==> config.mk <==
export PLATFORM = asap7
export DESIGN_NAME = core_sequencer_flat
export DESIGN_NICKNAME = d
export VERILOG_FILES = /design/src/rtl/core_sequencer_if.sv /design/src/rtl/core_sequencer.sv /design/src/flat_wrapper.sv
export SDC_FILE = /design/constraint.sdc
export NUM_CORES = 1
export LEC_CHECK = 0
export BUFFER_PORTS_ARGS = -buffer_cell BUFx3_ASAP7_75t_R
export CAP_MARGIN = 20
export CORE_MARGIN = 1
export CORE_UTILIZATION = 57
export CORNER = TC
export DETAILED_ROUTE_END_ITERATION = 7
export HOLD_SLACK_MARGIN = 15.0
export PLACE_DENSITY_LB_ADDON = 0.1
export SYNTH_ARGS = -nofsm -noshare
export SYNTH_HDL_FRONTEND = slang
export SYNTH_SLANG_ARGS = --single-unit
==> constraint.sdc <==
# times in ps, capacitances in fF
create_clock -name clk -period 460 [get_ports clk]
set_clock_uncertainty 15 [all_clocks]
set_input_delay 138 -clock clk [delete_from_list [all_inputs] [get_ports clk]]
set_output_delay 138 -clock clk [all_outputs]
set_load 0.5 [all_outputs]
==> src/rtl/core_sequencer_if.sv <==
// Start/halt handshake, ROM fetch and datapath strobe bundle between the
// sequencer (master) and the rest of the core (slave).
interface core_sequencer_if #(
    parameter int INSTR_W = 9,
    parameter int PC_W    = 8,
    parameter int CNT_W   = 16
);
    logic               start;
    logic [INSTR_W-1:0] instr;
    logic               branch_cond;
    logic               mem_ready;
    logic [PC_W-1:0]    pc;
    logic [INSTR_W-1:0] ir;
    logic               alu_en;
    logic               reg_we;
    logic               mem_re;
    logic               mem_we;
    logic               halt;
    logic [CNT_W-1:0]   cycle_count;
    logic [CNT_W-1:0]   instr_count;

    modport master (
        input  start, instr, branch_cond, mem_ready,
        output pc, ir, alu_en, reg_we, mem_re, mem_we, halt,
               cycle_count, instr_count
    );

    modport slave (
        output start, instr, branch_cond, mem_ready,
        input  pc, ir, alu_en, reg_we, mem_re, mem_we, halt,
               cycle_count, instr_count
    );
endinterface

==> src/rtl/core_sequencer.sv <==
// Multi-cycle control sequencer: owns pc, ir and the phase FSM, and issues
// one-cycle strobes to the register file, ALU and data memory.
module core_sequencer #(
    parameter int          INSTR_W  = 9,
    parameter int          PC_W     = 8,
    parameter int unsigned START_PC = 0,
    parameter int          CNT_W    = 16
) (
    input logic              clk,
    input logic              reset,
    core_sequencer_if.master bus
);

    typedef enum logic [2:0] {
        S_IDLE, S_FETCH, S_DECODE, S_EXEC, S_MEM, S_WB, S_HALTED
    } state_e;

    typedef enum logic [2:0] {
        OP_ALU_REG = 3'd0, OP_ALU_IMM = 3'd1, OP_LOAD = 3'd2, OP_STORE = 3'd3,
        OP_BRANCH  = 3'd4, OP_JUMP    = 3'd5, OP_NOP  = 3'd6, OP_HALT  = 3'd7
    } opcode_e;

    state_e             state_q, state_d;
    logic [PC_W-1:0]    pc_q, pc_d;
    logic [INSTR_W-1:0] ir_q, ir_d;
    logic               halt_q, halt_d;
    logic [CNT_W-1:0]   cycle_q, cycle_d;
    logic [CNT_W-1:0]   instr_cnt_q, instr_cnt_d;

    logic               alu_en, reg_we, mem_re, mem_we, retire;
    opcode_e            opcode;
    logic [PC_W-1:0]    pc_inc, pc_rel;

    assign opcode = opcode_e'(ir_q[INSTR_W-1 -: 3]);
    assign pc_inc = pc_q + PC_W'(1);
    // Offset is a 6-bit two's-complement field; the add wraps modulo 2^PC_W.
    assign pc_rel = pc_q + {{(PC_W-6){ir_q[5]}}, ir_q[5:0]};

    // NOTE: every variable written here gets a default first, so no path
    // through the case statement can leave one unassigned and infer a latch.
    always_comb begin
        state_d     = state_q;
        pc_d        = pc_q;
        ir_d        = ir_q;
        halt_d      = halt_q;
        cycle_d     = cycle_q;
        instr_cnt_d = instr_cnt_q;
        alu_en      = 1'b0;
        reg_we      = 1'b0;
        mem_re      = 1'b0;
        mem_we      = 1'b0;
        retire      = 1'b0;

        if (state_q inside {S_FETCH, S_DECODE, S_EXEC, S_MEM, S_WB} && cycle_q != '1)
            cycle_d = cycle_q + CNT_W'(1);

        case (state_q)
            S_IDLE: begin
                if (bus.start) begin
                    state_d     = S_FETCH;
                    pc_d        = PC_W'(START_PC);
                    cycle_d     = '0;
                    instr_cnt_d = '0;
                    halt_d      = 1'b0;
                end
            end
            S_FETCH: begin
                ir_d    = bus.instr;
                state_d = S_DECODE;
            end
            S_DECODE: begin
                if (opcode == OP_HALT) begin
                    state_d = S_HALTED;
                    halt_d  = 1'b1;
                end else begin
                    state_d = S_EXEC;
                end
            end
            S_EXEC: begin
                alu_en = 1'b1;
                case (opcode)
                    OP_ALU_REG, OP_ALU_IMM: state_d = S_WB;
                    OP_LOAD, OP_STORE:      state_d = S_MEM;
                    OP_BRANCH: begin
                        pc_d   = bus.branch_cond ? pc_rel : pc_inc;
                        retire = 1'b1;
                    end
                    OP_JUMP: begin
                        pc_d   = pc_rel;
                        retire = 1'b1;
                    end
                    default: begin
                        pc_d   = pc_inc;
                        retire = 1'b1;
                    end
                endcase
            end
            S_MEM: begin
                mem_re = (opcode == OP_LOAD);
                mem_we = (opcode != OP_LOAD);
                if (bus.mem_ready) begin
                    if (opcode == OP_LOAD) begin
                        state_d = S_WB;
                    end else begin
                        pc_d   = pc_inc;
                        retire = 1'b1;
                    end
                end
            end
            S_WB: begin
                reg_we = 1'b1;
                pc_d   = pc_inc;
                retire = 1'b1;
            end
            S_HALTED: begin
                if (!bus.start)
                    state_d = S_IDLE;
            end
            default: state_d = S_IDLE;
        endcase

        if (retire) begin
            instr_cnt_d = instr_cnt_q + CNT_W'(1);
            state_d     = S_FETCH;
        end
    end

    // NOTE: state registers use non-blocking assignments so every flop
    // samples the pre-edge value regardless of statement order.
    always_ff @(posedge clk or posedge reset) begin
        if (reset) begin
            state_q     <= S_IDLE;
            pc_q        <= PC_W'(START_PC);
            ir_q        <= '0;
            halt_q      <= 1'b0;
            cycle_q     <= '0;
            instr_cnt_q <= '0;
        end else begin
            state_q     <= state_d;
            pc_q        <= pc_d;
            ir_q        <= ir_d;
            halt_q      <= halt_d;
            cycle_q     <= cycle_d;
            instr_cnt_q <= instr_cnt_d;
        end
    end

    // Strobes decode straight from state, so an async reset drops them at once.
    assign bus.pc          = pc_q;
    assign bus.ir          = ir_q;
    assign bus.alu_en      = alu_en;
    assign bus.reg_we      = reg_we;
    assign bus.mem_re      = mem_re;
    assign bus.mem_we      = mem_we;
    assign bus.halt        = halt_q;
    assign bus.cycle_count = cycle_q;
    assign bus.instr_count = instr_cnt_q;

endmodule

==> src/flat_wrapper.sv <==
// flat-port wrapper written by rule: the top's interface ports become plain ports
module core_sequencer_flat 
#(
    parameter int          INSTR_W  = 9,
    parameter int          PC_W     = 8,
    parameter int unsigned START_PC = 0,
    parameter int          CNT_W    = 16
)
  (clk, reset, bus_start, bus_instr, bus_branch_cond, bus_mem_ready, bus_pc, bus_ir, bus_alu_en, bus_reg_we, bus_mem_re, bus_mem_we, bus_halt, bus_cycle_count, bus_instr_count);
  core_sequencer_if #(.INSTR_W(INSTR_W), .PC_W(PC_W), .CNT_W(CNT_W)) bus_i ();
  input logic clk;
  input logic reset;
  input wire logic [$bits(bus_i.start)-1:0] bus_start;
  input wire logic [$bits(bus_i.instr)-1:0] bus_instr;
  input wire logic [$bits(bus_i.branch_cond)-1:0] bus_branch_cond;
  input wire logic [$bits(bus_i.mem_ready)-1:0] bus_mem_ready;
  output wire logic [$bits(bus_i.pc)-1:0] bus_pc;
  output wire logic [$bits(bus_i.ir)-1:0] bus_ir;
  output wire logic [$bits(bus_i.alu_en)-1:0] bus_alu_en;
  output wire logic [$bits(bus_i.reg_we)-1:0] bus_reg_we;
  output wire logic [$bits(bus_i.mem_re)-1:0] bus_mem_re;
  output wire logic [$bits(bus_i.mem_we)-1:0] bus_mem_we;
  output wire logic [$bits(bus_i.halt)-1:0] bus_halt;
  output wire logic [$bits(bus_i.cycle_count)-1:0] bus_cycle_count;
  output wire logic [$bits(bus_i.instr_count)-1:0] bus_instr_count;
  assign bus_i.start = bus_start;
  assign bus_i.instr = bus_instr;
  assign bus_i.branch_cond = bus_branch_cond;
  assign bus_i.mem_ready = bus_mem_ready;
  assign bus_pc = bus_i.pc;
  assign bus_ir = bus_i.ir;
  assign bus_alu_en = bus_i.alu_en;
  assign bus_reg_we = bus_i.reg_we;
  assign bus_mem_re = bus_i.mem_re;
  assign bus_mem_we = bus_i.mem_we;
  assign bus_halt = bus_i.halt;
  assign bus_cycle_count = bus_i.cycle_count;
  assign bus_instr_count = bus_i.instr_count;
  core_sequencer #(.INSTR_W(INSTR_W), .PC_W(PC_W), .START_PC(START_PC), .CNT_W(CNT_W)) u_core (.clk(clk), .reset(reset), .bus(bus_i));
endmodule
==> run metrics <==
Hold WC Path Type=flip-flop to flip-flop; critical path class=flip-flop to output pin; clock root cell=BUFx2; Core ar.=85.8 µm²; htree depth=2; DR vias=3,685; first drt pass iteration count=4; adder-cell area share of the yosys netlist=0.0119; synth top area cells=DFFASRHQNx1, INVx1, AO21x1, XNOR2x2, OAI21x1; XOR/XNOR share of the synthesized area=0.0510; Max IR drop VDD=3.34 mV; fin. max-slew vios=0; final hold slack=43.7 ps; Synth Flop Type=DFFASRHQNx1; Congestion Overflow GR=0; final WL=949 µm; Initial Util=0.587; status=complete, no violations; 1st-iter DRT viols=123; Worst Hold Depth=1; f_max=2370 MHz; Hold-fix buffers, CTS=0; # setup viols final=0; vias per cell=6.66; crit share post-route=0.918; final hold violations=0; M2 wire length=338 µm; setup_tns=0 ps; clk slew on worst S/H paths=47 ps; hold_sp=u_core.bus.halt; largest net degree at the start of global routing=54; critical path data arrival time=269 ps; leak pwr=47.5 nW; min cycle time layout=422 ps; Slew headroom=0.250; total track usage=0.0911; first-pass GRT wire length=1550 µm; Top Layer Used=M5; CTS tree=built; measured slew at the worst slew-check pin=240 ps; post-CTS sizing=0; CTS Sinks=53; Layout Nets=500; die width=11.4 µm; Setup crit end kind=output pin; Top-Level Pins=68; top-count cell post-synth=INVx1; Commonest cells post-synth=INVx1, DFFASRHQNx1, AO21x1, OR3x1, OA21x2; DRC errors left=0; sink of the worst hold path=u_core.bus.halt; Multi-input gate area=26.1 µm²; compound-gate portion of the synthesized area=0.233; M4 Wirelength=96 µm; Reg area=20.1 µm²; buffers added on ports=67; RSZ-0062 raised after global routing=false; Antenna Cells=0; Detailed Place HPWL=737 µm; Area growth, synth to finish=19.1%; syn_area_per_cell=0.135 µm²; synthesized instance count=374; worst flop-to-flop path endpoint=u_core.bus.pc[6]; Inserted Clock Buffers=5; CP startpoint kind=flip-flop; pwr dens=10,800 nW/µm²; wire length on M3=492 µm; post-synthesis sequential area ratio=0.399; Max Cap Viol=0; setup bufs post-CTS=0; Die Y=11.4 µm; Synth area leader=DFFASRHQNx1; crit path launch=u_core.state_q[0]; r2r setup slk=80 ps; Simple-Gate Fraction of Synth Area=0.222; Yosys reg bits=53; largest family of logic cells by synthesized area=compound AO/OA/AOI/OAI gates; vias in the first global route=3,535; Die ar.=130 µm²; routability cong.=0.560; Post-Synthesis Cell Area=50.3 µm²; Worst R2R Start=u_core.bus.pc[1]; Yosys top cell area share=0.399; share of cells above drive strength 1=0.357; row cnt=34; fill cell count=505; clock latency on the worst-skew pair=58 ps; Async S/R FF share, synth=1.00; Netlist cell types=44; FF-to-FF path depth=8; wire per inst=1.72 µm; CTS max path bufs=2; Critical Path Fanout Max=11; Antenna Violating Nets Remaining=0; worst path required time=307 ps; Yosys warning count=1
[through the flow]
stage,util,power [W],std cells,area [µm²],setup slack [ps]
2_1_floorplan,-,0.000516,426,52.6,110
3_3_place_gp,0.691,0.000582,546,59.3,89.2
3_5_place_dp,0.691,0.000587,546,59.3,87.1
4_1_cts,0.699,0.000649,553,59.9,37.0
5_1_grt,0.699,0.000673,553,59.9,23.3
6_report,0.699,0.000646,553,59.9,37.6
[worst max path at each step]
stage	to
2_1_floorplan	u_core.bus.pc[6]
3_3_place_gp	u_core.bus.pc[1]
3_5_place_dp	u_core.bus.pc[5]
4_1_cts	bus_reg_we
5_1_grt	bus_reg_we
6_report	bus_reg_we
[where the power goes]
part | internal [W] | switching (W)
clock | 0.0000213 | 0.0000421
sequential | 0.000150 | 0.0000580
combinational | 0.000200 | 0.000176
total | 0.000371 | 0.000276
[sequential cells by signal, summed over array words and instances (netlist names)]
signal                  count
u_core.bus.cycle_count     16
u_core.bus.halt             1
u_core.bus.instr_count     16
u_core.bus.ir               9
u_core.bus.pc               8
u_core.state_q              3
[routing by layer]
metal | GRT usage | vias to the layer above
M1 | - | 1440
M2 | 0.197 | 2031
M3 | 0.191 | 185
M4 | 0.0332 | 29
M5 | 0.0212 | 0
M6 | 0 | 0
M7 | 0 | -
[cell usage in the layout, fill, tap and decap left out, types with 7 or more instances in the layout]
cell type	netlist	final
TIEHIx1	1	53
DFFASRHQNx1	53	53
XNOR2x2	14	14
OR3x1	21	21
NAND2x1	11	11
AND2x2	16	16
INVx1	61	60
OAI21x1	19	19
OR4x1	7	7
NOR2x1	11	11
OA211x2	7	7
OR2x2	17	17
OA21x2	20	20
BUFx3	2	69
AO21x1	26	26
AND3x1	19	19
[cell families (layout without fill, tap and decap cells)]
kind of cell / count (synthesis) / in the layout
xor gates and xnor gates: 16 / 16
buffers and inverters: 80 / 139
and+or+nand+nor: 117 / 117
DFF: 53 / 53
adders and majority gates: 4 / 4
other: 1 / 53
AOI/OAI and AO/OA: 103 / 103
[worst max-delay path, cell delays in order (launching register included)]
cell and delay, ps:
DFFASRHQNx1 100, INVx1 49, AND3x1 42, BUFx3 21
[area by class of cell]
cell class | count | area share
clock buffers | 6 | 0.00949
tie cells | 53 | 0.0387
well taps | 68 | 0.0331
inverters | 63 | 0.0467
clock inverters | 1 | 0.00122
repair buffers | 69 | 0.101
multi-input cells | 240 | 0.435
flip-flops and latches | 53 | 0.335
(Power assumes the default switching activity.)
